## src/rtl/sata_oob_host_ctrl.sv

```systemverilog
// Host-side SATA OOB link-initialisation controller: drives COMRESET/COMWAKE
// requests, selects D10.2 or ALIGN transmit filler and declares link up.
module sata_oob_host_ctrl #(
  parameter int unsigned RETRY_TIMEOUT = 2_000_000,
  parameter int unsigned ALIGN_TIMEOUT = 130_000,
  parameter int unsigned SYNC_COUNT    = 3
) (
  input  logic       clk,
  input  logic       reset,
  input  logic       restart,
  input  logic       cominit,
  input  logic       comwake,
  input  logic       oobfinish,
  input  logic       oob_done,
  input  logic       rx_align,
  input  logic       rx_prim,
  output logic       tx_comreset,
  output logic       tx_comwake,
  output logic       tx_d10,
  output logic       tx_align,
  output logic       linkup,
  output logic [2:0] state
);

  localparam int unsigned TMAX = (RETRY_TIMEOUT > ALIGN_TIMEOUT) ? RETRY_TIMEOUT : ALIGN_TIMEOUT;
  localparam int unsigned TW   = $clog2(TMAX + 1);
  localparam int unsigned CW   = $clog2(SYNC_COUNT + 1);

  localparam logic [TW-1:0] RETRY_LAST = TW'(RETRY_TIMEOUT - 1);
  localparam logic [TW-1:0] ALIGN_LAST = TW'(ALIGN_TIMEOUT - 1);
  localparam logic [TW-1:0] TIMER_SAT  = '1;
  localparam logic [CW-1:0] SYNC_FULL  = CW'(SYNC_COUNT);

  // Internal states are finer than the 3-bit debug code: COMWAKE/AWAIT_DONE_W
  // and SEND_ALIGN/READY each share one externally visible encoding.
  typedef enum logic [3:0] {
    ST_IDLE,
    ST_COMRESET,
    ST_AWAIT_R,
    ST_WAIT_INIT,
    ST_COMWAKE,
    ST_AWAIT_W,
    ST_WAIT_WAKE,
    ST_D10,
    ST_SEND_ALIGN,
    ST_READY
  } st_e;

  st_e           st_q, st_d;
  logic [TW-1:0] timer_q, timer_d;
  logic [CW-1:0] sync_q, sync_d;
  logic          wake_seen_q, wake_seen_d;

  always_ff @(posedge clk or negedge reset) begin
    if (!reset) begin
      st_q        <= ST_IDLE;
      timer_q     <= '0;
      sync_q      <= '0;
      wake_seen_q <= 1'b0;
    end else begin
      st_q        <= st_d;
      timer_q     <= timer_d;
      sync_q      <= sync_d;
      wake_seen_q <= wake_seen_d;
    end
  end

  always_comb begin
    st_d        = st_q;
    sync_d      = sync_q;
    wake_seen_d = wake_seen_q;
    timer_d     = timer_q;

    case (st_q)
      ST_IDLE:     st_d = ST_COMRESET;
      ST_COMRESET: st_d = ST_AWAIT_R;
      ST_AWAIT_R: begin
        if (oob_done) st_d = ST_WAIT_INIT;
      end
      ST_WAIT_INIT: begin
        // cominit wins over a timeout landing in the same cycle
        if (cominit)                   st_d = ST_COMWAKE;
        else if (timer_q == RETRY_LAST) st_d = ST_COMRESET;
      end
      ST_COMWAKE:  st_d = ST_AWAIT_W;
      ST_AWAIT_W: begin
        if (oob_done) st_d = ST_WAIT_WAKE;
      end
      ST_WAIT_WAKE: begin
        if (comwake) wake_seen_d = 1'b1;
        if (oobfinish && (wake_seen_q || comwake)) st_d = ST_D10;
        else if (timer_q == RETRY_LAST)           st_d = ST_COMRESET;
      end
      ST_D10: begin
        if (rx_align)                   st_d = ST_SEND_ALIGN;
        else if (timer_q == ALIGN_LAST) st_d = ST_COMRESET;
      end
      ST_SEND_ALIGN: begin
        if (rx_prim && !rx_align) begin
          sync_d = (sync_q == SYNC_FULL) ? sync_q : sync_q + CW'(1);
          if (sync_d == SYNC_FULL) st_d = ST_READY;
        end else begin
          sync_d = '0;
        end
      end
      ST_READY: begin
        if (cominit) st_d = ST_COMRESET;
      end
      default: st_d = ST_IDLE;
    endcase

    if (restart) st_d = ST_COMRESET;

    // Timer and per-state scratch restart on every state change; the timer
    // saturates in states without a timeout so it can never wrap.
    if (st_d != st_q) begin
      timer_d     = '0;
      sync_d      = '0;
      wake_seen_d = 1'b0;
    end else if (timer_q != TIMER_SAT) begin
      timer_d = timer_q + TW'(1);
    end
  end

  always_comb begin
    tx_comreset = (st_q == ST_COMRESET);
    tx_comwake  = (st_q == ST_COMWAKE);
    tx_d10      = (st_q == ST_D10);
    tx_align    = (st_q == ST_SEND_ALIGN);
    linkup      = (st_q == ST_READY);
    case (st_q)
      ST_IDLE:       state = 3'd0;
      ST_COMRESET:   state = 3'd1;
      ST_AWAIT_R:    state = 3'd2;
      ST_WAIT_INIT:  state = 3'd3;
      ST_COMWAKE:    state = 3'd4;
      ST_AWAIT_W:    state = 3'd4;
      ST_WAIT_WAKE:  state = 3'd5;
      ST_D10:        state = 3'd6;
      ST_SEND_ALIGN: state = 3'd7;
      ST_READY:      state = 3'd7;
      default:       state = 3'd0;
    endcase
  end

endmodule

```

## config.mk

```make
export PLATFORM = asap7
export DESIGN_NAME = sata_oob_host_ctrl
export DESIGN_NICKNAME = d
export VERILOG_FILES = /design/src/rtl/sata_oob_host_ctrl.sv
export SDC_FILE = /design/constraint.sdc
export NUM_CORES = 1
export LEC_CHECK = 0
export ABC_CLOCK_PERIOD_IN_PS = 250
export BUFFER_PORTS_ARGS = -buffer_cell BUFx2_ASAP7_75t_R
export CAP_MARGIN = 20
export CORE_MARGIN = 2
export CORE_UTILIZATION = 36
export CORNER = BC
export DETAILED_ROUTE_END_ITERATION = 16
export PLACE_DENSITY = 0.66
export SLEW_MARGIN = 15
export SYNTH_ARGS = -nofsm -noshare
export SYNTH_HDL_FRONTEND = slang
export SYNTH_SLANG_ARGS = --single-unit
```

## constraint.sdc

```tcl
# times in ps, capacitances in fF
create_clock -name clk -period 250 [get_ports clk]
set_input_delay 25 -clock clk [delete_from_list [all_inputs] [get_ports clk]]
set_output_delay 25 -clock clk [all_outputs]
set_load 2 [all_outputs]
```

======== After elaboration in Yosys (flattened, before gate mapping) ========
Memories as Yosys holds them, arrays and structs flattened.
Index checks and enable logic that the tools add are counted.
storage, ports and cells
  bits in registers ....................... 28
  bits in latches ......................... 0
  bits in writable memories ............... 0
  memory bits (read-only) ................. 48
  bits of input ports ..................... 9
  output and inout port bits .............. 8
  memories kept ........................... 1
operators by class
  $add $sub $neg .......................... 2
  multiply operators ...................... 0
  divide/modulo/power cells ............... 0
  order comparisons ....................... 0
  equality and inequality tests ........... 15
  shift-type cells ........................ 0
  multiplexer cells ....................... 21
  bitwise logic cells ..................... 0
  reductions and logical operators ........ 10
memories
  name             depth  bits a word  read ports  clocked after memory_dff  wr ports  RTL line  text
  (no name shown)  16     3            1           0                         0         131       case (st_q)
operators with widths
  cell                     number
  $mux W4                  11
  $mux W21                 2
  $pmux W4 S10             1
  $add A21 B1 Y21 const B  1
  $eq A21 B17 Y1 const B   1
  $eq A21 B21 Y1 const B   1
  $ne A21 B21 Y1 const B   1
  $eq A4 B3 Y1 const B     4
  $eq A4 B2 Y1 const B     2
  $eq A4 B4 Y1 const B     2
  $mux W2                  4
  $reduce_bool A2 Y1       4
  $eq A2 B2 Y1 const B     2
  $eq A4 B1 Y1 const B     1
  $logic_not A4 Y1         1
  $ne A4 B4 Y1             1
  $mux W1                  3
  $add A2 B1 Y2 const B    1
  $logic_and A1 B1 Y1      2
  $reduce_and A2 Y1        1
  $logic_not A1 Y1         1
  $logic_or A1 B1 Y1       1

======== Depth between registers and ports, before layout ========
Gate-level depths: netlist of run 1.
  depth in word-level cells ............... 10
  depth in mapped cells ................... 9
  mapped depth without buffers ............ 6

======== Worst setup path before layout of run 1 ========
Ideal clock, no wire load.
  kind .................................... reg2reg
  from .................................... reg timer_q[2]
  to ...................................... reg timer_q[1]
  arrival time ............................ 232.5 ps
  required time ........................... 235.2 ps
  setup slack ............................. 2.7 ps
  stages on the path, launching flop included .. 9
  cell sequence ........................... DFFASRHQNx1 > OR5x1 > BUFx3 > OR4x1 > NOR3x2 > BUFx6f > OR2x2 > XOR2x2 > OA211x2
on the way
  word-level cells in the longest chain between the ends .. 7
  elaborated cells on any way between the ends .. 13
ends and longest elaborated chain
  element                                                  RTL line    text
  start, declared                                          50          logic [TW-1:0] timer_q, timer_d;
  start signal, assigned                                   62          timer_q <= timer_d;
  $eq A21 B17 Y1 / $eq A21 B21 Y1 (equally long branches)  96, 83, 92
  $mux W4, on equally long branches                        96, 83, 92
  $mux W4, on equally long branches                        95, 82, 91
  $pmux W4 S10                                             74          case (st_q)
  $mux W4                                                  112         if (restart) st_d = ST_COMRESET;
  $ne A4 B4 Y1                                             116         if (st_d != st_q) begin
  $mux W21 / $reduce_bool A2 Y1 (equally long branches)    n/a
Several ways; a longest one is shown, not always the timed one.
A chain may end at the register's enable or synchronous reset.

======== Worst setup path after layout of run 1 ========
  from .................................... reg timer_q[0]
  to ...................................... reg timer_q[8]
The elaborated chain is that of the path after synthesis.

==> out/metrics.yaml, run 1 <==
cp-start-kind: "flip-flop"
cts_tree: "built"
ff_latch_area_um2: 10.6
leakage_nw: 21.4
synthesis.yosys.warnings: 1
ioPinCount: 17
intPower_mw: 0.306
grt_setup_unrepaired: "yes"
die-width_um: 13.3
gp_congestion: 0.578
power.combinational.fraction: 0.635
vdd_drop_max_v: 0.00392
antennaDiodeCount: 0
clkSlewWorstSetupHoldPaths_ps: 40
die_area_um2: 177
number_of_placement_rows: 33
clock-sinks: 28
crit_required_ps: 288
cp-end-kind: "flip-flop"
synthArstFlopShare: 1.00
synth_flop_cell: "DFFASRHQNx1"
m4_wl_um: 48
grt_first_pass_wirelength_um: 1100
share_seq_of_total_power: 0.235
max_cap_violations: 0
ctsLongestPathBuffers: 2
cp_max_fo: 24
maxSlewViolCount: 0
result_of_the_run: "completed"
detail_route.wirelength.m2_um: 273
fin_worst_skew_ps: 5.62
post_synth_inst_count: 222
io_buffer_count: 16
max-slew-margin-rel: 0.712
groute.usage.overall: 0.0452
antenna_left: 0
grt_max_degree: 29
sequential_area_share_after_synthesis: 0.340
report.final.setup_viol: 0
drt_first_iter_violations: 44
first_global_vias: 2230
drt_pre_antenna_iters: 3
chipHeight_um: 13.3
period_share: 0.980
hold_violations: 0
postSynthRegisterBits: 28
synth.cell_area_um2: 31.2
finalWorstPathRequiredPeriod_ps: 245
post_synth_num_cell_types: 34
floorplan.initialDensity: 0.380
switching_share: 0.464
postRouteWirelength_um: 650
p_switching_mw: 0.264
drc: 0
core_area_um2: 82.3
placed_cell_count: 342
clock_buffer_count_from_cts: 3
stdcell_count: 353
clockPowerShare: 0.130
fin_worst_hold_slack_ps: 4.22
peak_clock_frequency_supported_by_timing_mhz: 4080
drive_above_1_share: 0.449
power_density_nw_per_um2: 15100
mostFrequentLayoutCell: "BUFx3"
fin_nets: 297
avgRoutedWirePerCell_um: 1.84
multi_input_area_um2: 18.2
worst_hold_path_class: "input pin to asynchronous set/reset pin"
cts.root.buffer_cell: "BUFx2"
worstSkewPairLatency_ps: 41
globalRoute.totalOverflow: 0
cts_max_level: 1
avgSynthCellArea_um2: 0.141
critical_path_class: "flip-flop to flip-flop"
m3WireLength_um: 314
timing.final.ws_setup_ps: 5.06
mostFrequentLayoutCells: "BUFx3 (33), DFFASRHQNx1 (28), TIEHIx1 (28)"
viasPerCell: 6.86
synthToLayoutAreaGrowth_pct: 20.5
num_vias: 2420
hpwlAfterDp_um: 475
placement.setup.worst_slack_ps: 9.02
cp_data_arrival_time_ps: 283
max_slew.worst_pin.slew_ps: 92.3
layout.filler_cells: 447
==> path summary, 6_finish.rpt <==
check | startpoint | endpoint | slack [ps] | depth (start not counted)
max in group asynchronous | reset | timer_q[9] | 222 | 2
min reg2reg | sync_q[1] | sync_q[1] | 64 | 2
max | timer_q[0] | timer_q[8] | 5 | 7
min in group clk | restart | st_q[3] | 5 | 3
min | reset | timer_q[7] | 4 | 2
max reg2reg | timer_q[0] | timer_q[8] | 5 | 7
==> synth_stat cells, drive strengths merged (6+ instances only) <==
| library cell | count | share of area |
|---|---|---|
| XNOR2 | 6 | 0.031 |
| DFFASRHQN | 28 | 0.34 |
| INV | 15 | 0.022 |
| AND4 | 7 | 0.023 |
| AND2 | 8 | 0.022 |
| OR5 | 7 | 0.026 |
| OR4 | 13 | 0.042 |
| OA211 | 27 | 0.10 |
| OA21 | 7 | 0.023 |
| XOR2 | 6 | 0.031 |
| BUF | 20 | 0.054 |
| OR2 | 7 | 0.020 |
| OR3 | 15 | 0.042 |
| NOR2 | 7 | 0.020 |
| NAND2 | 11 | 0.031 |
==> per-layer routing <==
| layer | global-route usage | vias to the layer above | share of wire |
|---|---|---|---|
| M1 | - | 927 | - |
| M7 | 0 | - | 0 |
| M6 | 0 | 0 | 0 |
| M3 | 0.0911 | 115 | 0.48 |
| M5 | 0.00839 | 0 | 0.020 |
| M4 | 0.00754 | 11 | 0.074 |
| M2 | 0.110 | 1367 | 0.42 |
==> area by class of cell <==
type                       count  share of cell area
inverter                      15              0.0186
tie                           28              0.0325
sequential                    28               0.282
clock buffer                   3             0.00581
multi-input combinational    158               0.485
clock inverter                 1             0.00194
tap                           66              0.0511
timing repair buffer          54               0.123
==> worst max-delay path, cell delays in order (launching register included) <==
cell and delay (ps):
DFFASRHQNx1 51, OR5x1 40, OR3x1 26, OR4x1 29, AOI211x1 16, AOI221x1 20, BUFx6f 22, OA211x2 32
==> metrics by stage <==
stage	power (mW)	TNS [ps]	instance area [µm²]	util
global placement	0.481	0	36.6	0.445
detailed placement	0.483	0	36.6	0.445
global route	0.596	-15.0	37.6	0.457
CTS	0.557	0	37.1	0.451
floorplan	0.408	0	32.4	-
finish	0.570	0	37.6	0.457
==> power groups by stage <==
| stage | Combinational [mW] | Clock, mW | Sequential (mW) |
|---|---|---|---|
| 6_report | 0.362 | 0.0740 | 0.134 |
| 5_1_grt | 0.382 | 0.0794 | 0.135 |
| 4_1_cts | 0.342 | 0.0744 | 0.140 |
| 3_5_place_dp | 0.340 | 0 | 0.144 |
| 3_3_place_gp | 0.337 | 0 | 0.144 |
| 2_1_floorplan | 0.273 | 0 | 0.135 |
==> cells by family (layout without fill, tap and decap cells) <==
kind of cell           after synthesis  count (layout)  synth area share
AO/OA/AOI/OAI                       60              60             0.245
XOR/XNOR                            12              12            0.0616
buffers and inverters               35              73            0.0766
flip-flops                          28              28             0.340
AND/OR/NAND/NOR                     86              86             0.275
other                                1              28           0.00140
==> state kept, by name (all words and copies together) (netlist names) <==
signal and count:
timer_q 21, wake_seen_q 1, sync_q 2, st_q 4
==> timing repair <==
action                                  CTS  global route
resized for setup                         0             1
setup buffers                             0             5
endpoints found under the setup margin    0            24
hold buffers                              2             0
endpoints found under the hold margin    29             0
(Power assumes the default switching activity.)
==> inputs of run 2 (changes only) <==
BUFFER_PORTS_ARGS = -buffer_cell BUFx4_ASAP7_75t_R   (was -buffer_cell BUFx2_ASAP7_75t_R)
==> run 2 against run 1 <==
Effect of this change:
- core utilization up 0.053 points
- combinational power about the same
- fmax up 1.3%
- cell area up 0.12%
- clock-buffer cell count unchanged
- total power down 0.99%
- flip-flop and latch count unchanged
- die area unchanged
- largest cell class unchanged
- highest routed layer unchanged
==> out/metrics.yaml, run 2 (synthesized netlist as in run 1, its figures left out) <==
result_of_the_run: "completed"
antennaDiodeCount: 0  # unchanged
max_cap_violations: 0  # unchanged
clock_buffer_count_from_cts: 3  # unchanged
rr_startpoint: "timer_q[6]"
drive_above_1_share: 0.432  # -0.0173
ioPinCount: 17  # unchanged
floorplan.initialDensity: 0.380  # unchanged
placement.setup.worst_slack_ps: 13.8  # +4.83 ps
worst_hold_path_class: "input pin to asynchronous set/reset pin"
crit_path_top_delay_cell: "DFFASRHQNx1"
num_vias: 2361  # -2.4%
finalWorstPathRequiredPeriod_ps: 242  # -3.11 ps
number_of_flip_flops_under_the_largest_register_name: 21  # unchanged
reg2reg_slack_ps: 8  # +3 ps
post-route-util: 0.458  # +0.000531
antenna_left: 0  # unchanged
report.final.setup_viol: 0  # unchanged
gp_congestion: 0.559  # -3.3%
maxSlewViolCount: 0  # unchanged
clock-sinks: 28  # unchanged
fin_nets: 291  # -2.0%
power_density_nw_per_um2: 15000  # -1.1%
number_of_placement_rows: 33  # unchanged
detail_route.wirelength.m2_um: 267  # -2.2%
crit_required_ps: 287  # -2 ps
synthToLayoutAreaGrowth_pct: 20.6
drt_first_iter_violations: 57  # +30%
clkSlewWorstSetupHoldPaths_ps: 33  # -7 ps
grt_setup_unrepaired: "no"
avgRoutedWirePerCell_um: 1.79  # -2.5%
globalRoute.totalOverflow: 0  # unchanged
cp_cell_sequence: "OR5x1 > OR3x1 > OR4x1 > AOI211x1 > AOI221x1 > BUFx6f > OA211x2"
layout.filler_cells: 422  # -5.6%
grt_max_degree: 29  # unchanged
core_area_um2: 82.3  # unchanged
ctsLongestPathBuffers: 2  # unchanged
critical_path_class: "flip-flop to flip-flop"
stdcell_count: 346  # -2.0%
cts.root.buffer_cell: "BUFx2"
cp_data_arrival_time_ps: 279  # -5 ps
biggestRegsByFlops: "timer_q: 21 flops, st_q: 4 flops, sync_q: 2 flops"
cp_max_fo: 24  # unchanged
peak_clock_frequency_supported_by_timing_mhz: 4140  # +1.3%
placed_cell_count: 340  # -0.58%
worstSkewPairLatency_ps: 38  # -3 ps
registers.top_by_ff_count: "timer_q"
hold_violations: 0  # unchanged
groute.usage.overall: 0.0420  # -0.00320
leakage_nw: 21.6  # +1.0%
io_buffer_count: 16  # unchanged
timing.final.ws_setup_ps: 8.16  # +3.11 ps
chipHeight_um: 13.3  # unchanged
period_share: 0.967  # -0.0124
max-slew-margin-rel: 0.826  # +0.114
max_slew.worst_pin.slew_ps: 55.7  # -36.5 ps
r2r-end: "timer_q[14]"
drc: 0  # unchanged
drt_pre_antenna_iters: 3  # unchanged
grt_first_pass_wirelength_um: 1030  # -6.4%
vdd_drop_max_v: 0.00463  # +18%
mostFrequentLayoutCells: "DFFASRHQNx1 (28), TIEHIx1 (28), OA211x2 (27)"
m4_wl_um: 40  # -17%
postRouteWirelength_um: 621  # -4.5%
cp-end-kind: "flip-flop"
cts_tree: "built"
cts_max_level: 1  # unchanged
total_neg_setup_slack_ps: 0  # unchanged
cp-start-kind: "flip-flop"
fin_worst_hold_slack_ps: 0.922  # -3.30 ps
viasPerCell: 6.82  # -0.46%
die-width_um: 13.3  # unchanged
fin_worst_skew_ps: 3.90  # -1.73 ps
die_area_um2: 177  # unchanged
worst_r2r_path_depth: 7  # unchanged
hpwlAfterDp_um: 465  # -2.0%
m3WireLength_um: 300  # -4.5%
critical-path-max-stage-delay_ps: 52  # about the same
first_global_vias: 2144  # -3.9%
==> run 2: final cells by class <==
type                            count  area, µm²  share of cell area
Inverter                           15      0.700              0.0186
Tie cell                           28       1.22              0.0325
Sequential cell                    28       10.6               0.282
Timing Repair Buffer               48       4.81               0.128
Multi-Input combinational cell    158       18.2               0.483
Clock buffer                        3      0.219             0.00580
Tap cell                           66       1.92              0.0511
==> run 2: worst max-delay path by stage <==
| stage | end | cells past startpoint | start |
|---|---|---|---|
| after detailed placement | timer_q[19] | 7 | timer_q[6] |
| final | timer_q[14] | 7 | timer_q[6] |
| after CTS | timer_q[8] | 7 | st_q[1] |
| after global placement | timer_q[19] | 7 | timer_q[6] |
| after floorplan | timer_q[1] | 8 | timer_q[2] |
| after global routing | timer_q[2] | 8 | st_q[0] |
==> run 2: power breakdown <==
part / leakage, nW / switching [mW] / internal [mW]
Clock: 0.130 / 0.0480 / 0.0166
Combinational: 18.6 / 0.193 / 0.172
Sequential: 2.83 / 0.0140 / 0.121
Total: 21.6 / 0.255 / 0.310
==> run 2: through the flow <==
stage                     cell area (µm²)  power [mW]
after detailed placement             37.2       0.495
after global routing                 37.7       0.588
after CTS                            37.5       0.560
final                                37.7       0.564
after global placement               37.2       0.496
after floorplan                      32.4       0.408
==> run 2: routing by layer <==
metal  global-route usage  vias to the layer above  share of wire
M1                      -                      914              -
M2                  0.104                     1328           0.43
M3                 0.0832                      101           0.48
M4                0.00687                       18          0.064
M5                0.00817                        0          0.021
M6                      0                        0              0
M7                      0                        -              0
==> run 2: repair_timing <==
| action | CTS | global route |
|---|---|---|
| hold buffers | 2 | 0 |
| setup buffers | 0 | 1 |
| gates resized for setup | 0 | 0 |
| setup endpoints to repair | 0 | 13 |
| hold endpoints to repair | 29 | 0 |
==> run 2: worst max-delay path: cells and delay by family (launching register included) <==
family / cells / cell delay [ps]
and+or+nand+nor: 3 / 95
DFF: 1 / 52
buffers and inverters: 1 / 23
AOI/OAI and AO/OA: 3 / 65
==> inputs of run 3 (changes only) <==
ABC_CLOCK_PERIOD_IN_PS = 220   (was 250)
SLEW_MARGIN = unset   (was 15)
clock period = 220 ps   (was 250 ps; I/O delays follow)
==> run 3 against run 2 <==
Effect of this change:
- the run now ends with negative setup slack unresolved
- cell area grew 13%
- clock-buffer cell count is 1 higher
- combinational power rose by 51%
- cell count grew 14%
- first-iteration DRC count is 12% lower
- die area unchanged
- register-to-register slack worse by 29 ps
- via count is 8.9% higher
- critical endpoint is now timer_q[9]
- largest cell class unchanged
==> out/metrics.yaml, run 3 (synthesized netlist as in run 1, its figures left out) <==
m4_wl_um: 55  # +38%
gp_congestion: 0.546  # -2.4%
antenna_left: 0  # unchanged
leakage_nw: 28.2  # +30%
rr_startpoint: "timer_q[3]"
fin_worst_skew_ps: 3.69  # -0.204 ps
first_global_vias: 2360  # +10%
die_area_um2: 177  # unchanged
cp-end-kind: "flip-flop"
worstHoldEndpoint: "st_q[3]"
period_share: 1.10  # +0.129
ioPinCount: 17  # unchanged
drive_above_1_share: 0.529  # +0.0967
max_cap_violations: 0  # unchanged
groute.usage.overall: 0.0479  # +0.00590
fin_nets: 339  # +16%
number_of_flip_flops_under_the_largest_register_name: 21  # unchanged
mostFrequentLayoutCells: "BUFx3 (62), DFFASRHQNx1 (28), TIEHIx1 (28)"
power_density_nw_per_um2: 18700  # +25%
r2r-end: "timer_q[9]"
report.final.setup_viol: 25  # +25
crit_required_ps: 246  # -41 ps
grt_max_degree: 25  # -14%
cp_max_fo: 5  # -79%
worstSkewPairLatency_ps: 39  # about the same
hpwlAfterDp_um: 522  # +12%
timing.hold.worst.start: "restart"
biggestRegsByFlops: "timer_q: 21 flops, st_q: 4 flops, sync_q: 2 flops"
cp_data_arrival_time_ps: 267  # -11 ps
design_area_final_um2: 42.7  # +13%
ctsLongestPathBuffers: 2  # unchanged
reg2reg_slack_ps: -21  # -29 ps
io_buffer_count: 16  # unchanged
violated_checks: "negative setup slack"
drt_pre_antenna_iters: 4  # +1
antennaDiodeCount: 0  # unchanged
worst_hold_path_class: "input pin to flip-flop"
dpl-instance-area_um2: 41.1  # +10%
drt_first_iter_violations: 50  # -12%
stdcell_count: 395  # +14%
m3WireLength_um: 354  # +18%
die-width_um: 13.3  # unchanged
grt_setup_unrepaired: "yes"
core_area_um2: 82.3  # unchanged
chipHeight_um: 13.3  # unchanged
number_of_placement_rows: 33  # unchanged
worst_r2r_path_depth: 8  # +1
maxSlewViolCount: 0  # unchanged
num_vias: 2570  # +8.9%
cts.root.buffer_cell: "BUFx2"
detail_route.wirelength.m2_um: 274  # +2.6%
synthToLayoutAreaGrowth_pct: 36.9
floorplan.initialDensity: 0.380  # unchanged
clock_buffer_count_from_cts: 3  # unchanged
critical_path_class: "flip-flop to flip-flop"
postRouteWirelength_um: 694  # +12%
layout.filler_cells: 446  # +5.7%
hold_violations: 0  # unchanged
clock-sinks: 28  # unchanged
viasPerCell: 6.51  # -4.7%
timing.final.ws_setup_ps: -21.2  # -29.4 ps
result_of_the_run: "finished with violations"
grt_first_pass_wirelength_um: 1140  # +10%
vdd_drop_max_v: 0.00605  # +31%
cp-start-kind: "flip-flop"
holdPathStages: 3
peak_clock_frequency_supported_by_timing_mhz: 4150  # +0.26%
max-slew-margin-rel: 0.848  # +0.0217
avgRoutedWirePerCell_um: 1.76  # -2.1%
clkSlewWorstSetupHoldPaths_ps: 34  # about the same
finalWorstPathRequiredPeriod_ps: 241  # -0.624 ps
placed_cell_count: 381  # +12%
max_slew.worst_pin.slew_ps: 48.8  # -6.95 ps
fin_worst_hold_slack_ps: 4.56  # +3.63 ps
registers.top_by_ff_count: "timer_q"
cts_max_level: 1  # unchanged
cts_tree: "built"
globalRoute.totalOverflow: 0  # unchanged
mostFrequentLayoutCell: "BUFx3"
drc: 0  # unchanged
## run 3: changes by cell type in the layout (fill, tap and decap cells not counted), moves of 2 or more
cell | before | now
BUFx6f | 7 | 14
BUFx2 | 5 | 8
BUFx4 | 16 | 14
BUFx3 | 23 | 62
## run 3: layer usage
layer,vias to the layer above,part of all wire,track usage
M7,-,0,0
M2,1417,0.39,0.108
M3,130,0.51,0.105
M1,1010,-,-
M6,0,0,0
M4,13,0.079,0.00975
M5,0,0.013,0.00635
## run 3: area by class of cell
type	instances	area (µm²)	area share
Multi-Input combinational cell	158	18.5	0.433
Sequential cell	28	10.6	0.248
Timing Repair Buffer	96	9.37	0.219
Tap cell	66	1.92	0.0450
Tie cell	28	1.22	0.0286
Inverter	15	0.714	0.0167
Clock buffer	4	0.394	0.00921
## run 3: through the flow
step | TNS, ps | setup slack [ps] | util | total power, mW
after floorplan | -436 | -20.3 | - | 0.467
after global placement | -292 | -13.5 | 0.499 | 0.643
after detailed placement | -317 | -14.7 | 0.499 | 0.644
after CTS | -469 | -21.3 | 0.516 | 0.786
after global routing | -627 | -27.2 | 0.520 | 0.830
final | -469 | -21.2 | 0.520 | 0.799
## run 3: worst max-delay path by stage
stage | from | slack (ps) | cells past startpoint | end
5_1_grt | timer_q[3] | -27 | 8 | timer_q[7]
4_1_cts | timer_q[2] | -21 | 8 | timer_q[9]
6_report | timer_q[3] | -21 | 8 | timer_q[9]
3_5_place_dp | timer_q[6] | -15 | 8 | timer_q[14]
3_3_place_gp | timer_q[6] | -14 | 8 | timer_q[13]
2_1_floorplan | timer_q[2] | -20 | 8 | timer_q[1]
## run 3: repair_timing
item / 4_1_cts / 5_1_grt
hold buffers: 4 / 0
pin swaps: 1 / 5
gates resized for setup: 9 / 5
gates cloned: 3 / 0
hold endpoints to repair: 29 / 0
setup buffers: 2 / 1
endpoints found under the setup margin: 27 / 29
## run 3: power by group
group,switching (mW),internal (mW)
clock,0.0575,0.0393
combinational,0.260,0.292
sequential,0.0124,0.137
total,0.330,0.468
## run 3: critical path: stages, from the launching register on
cell and delay (ps):
DFFASRHQNx1 48, OR5x1 42, OR3x1 26, OR4x1 28
AND4x1 16, BUFx3 16, NOR3x2 13, BUFx3 19
OA211x2 20
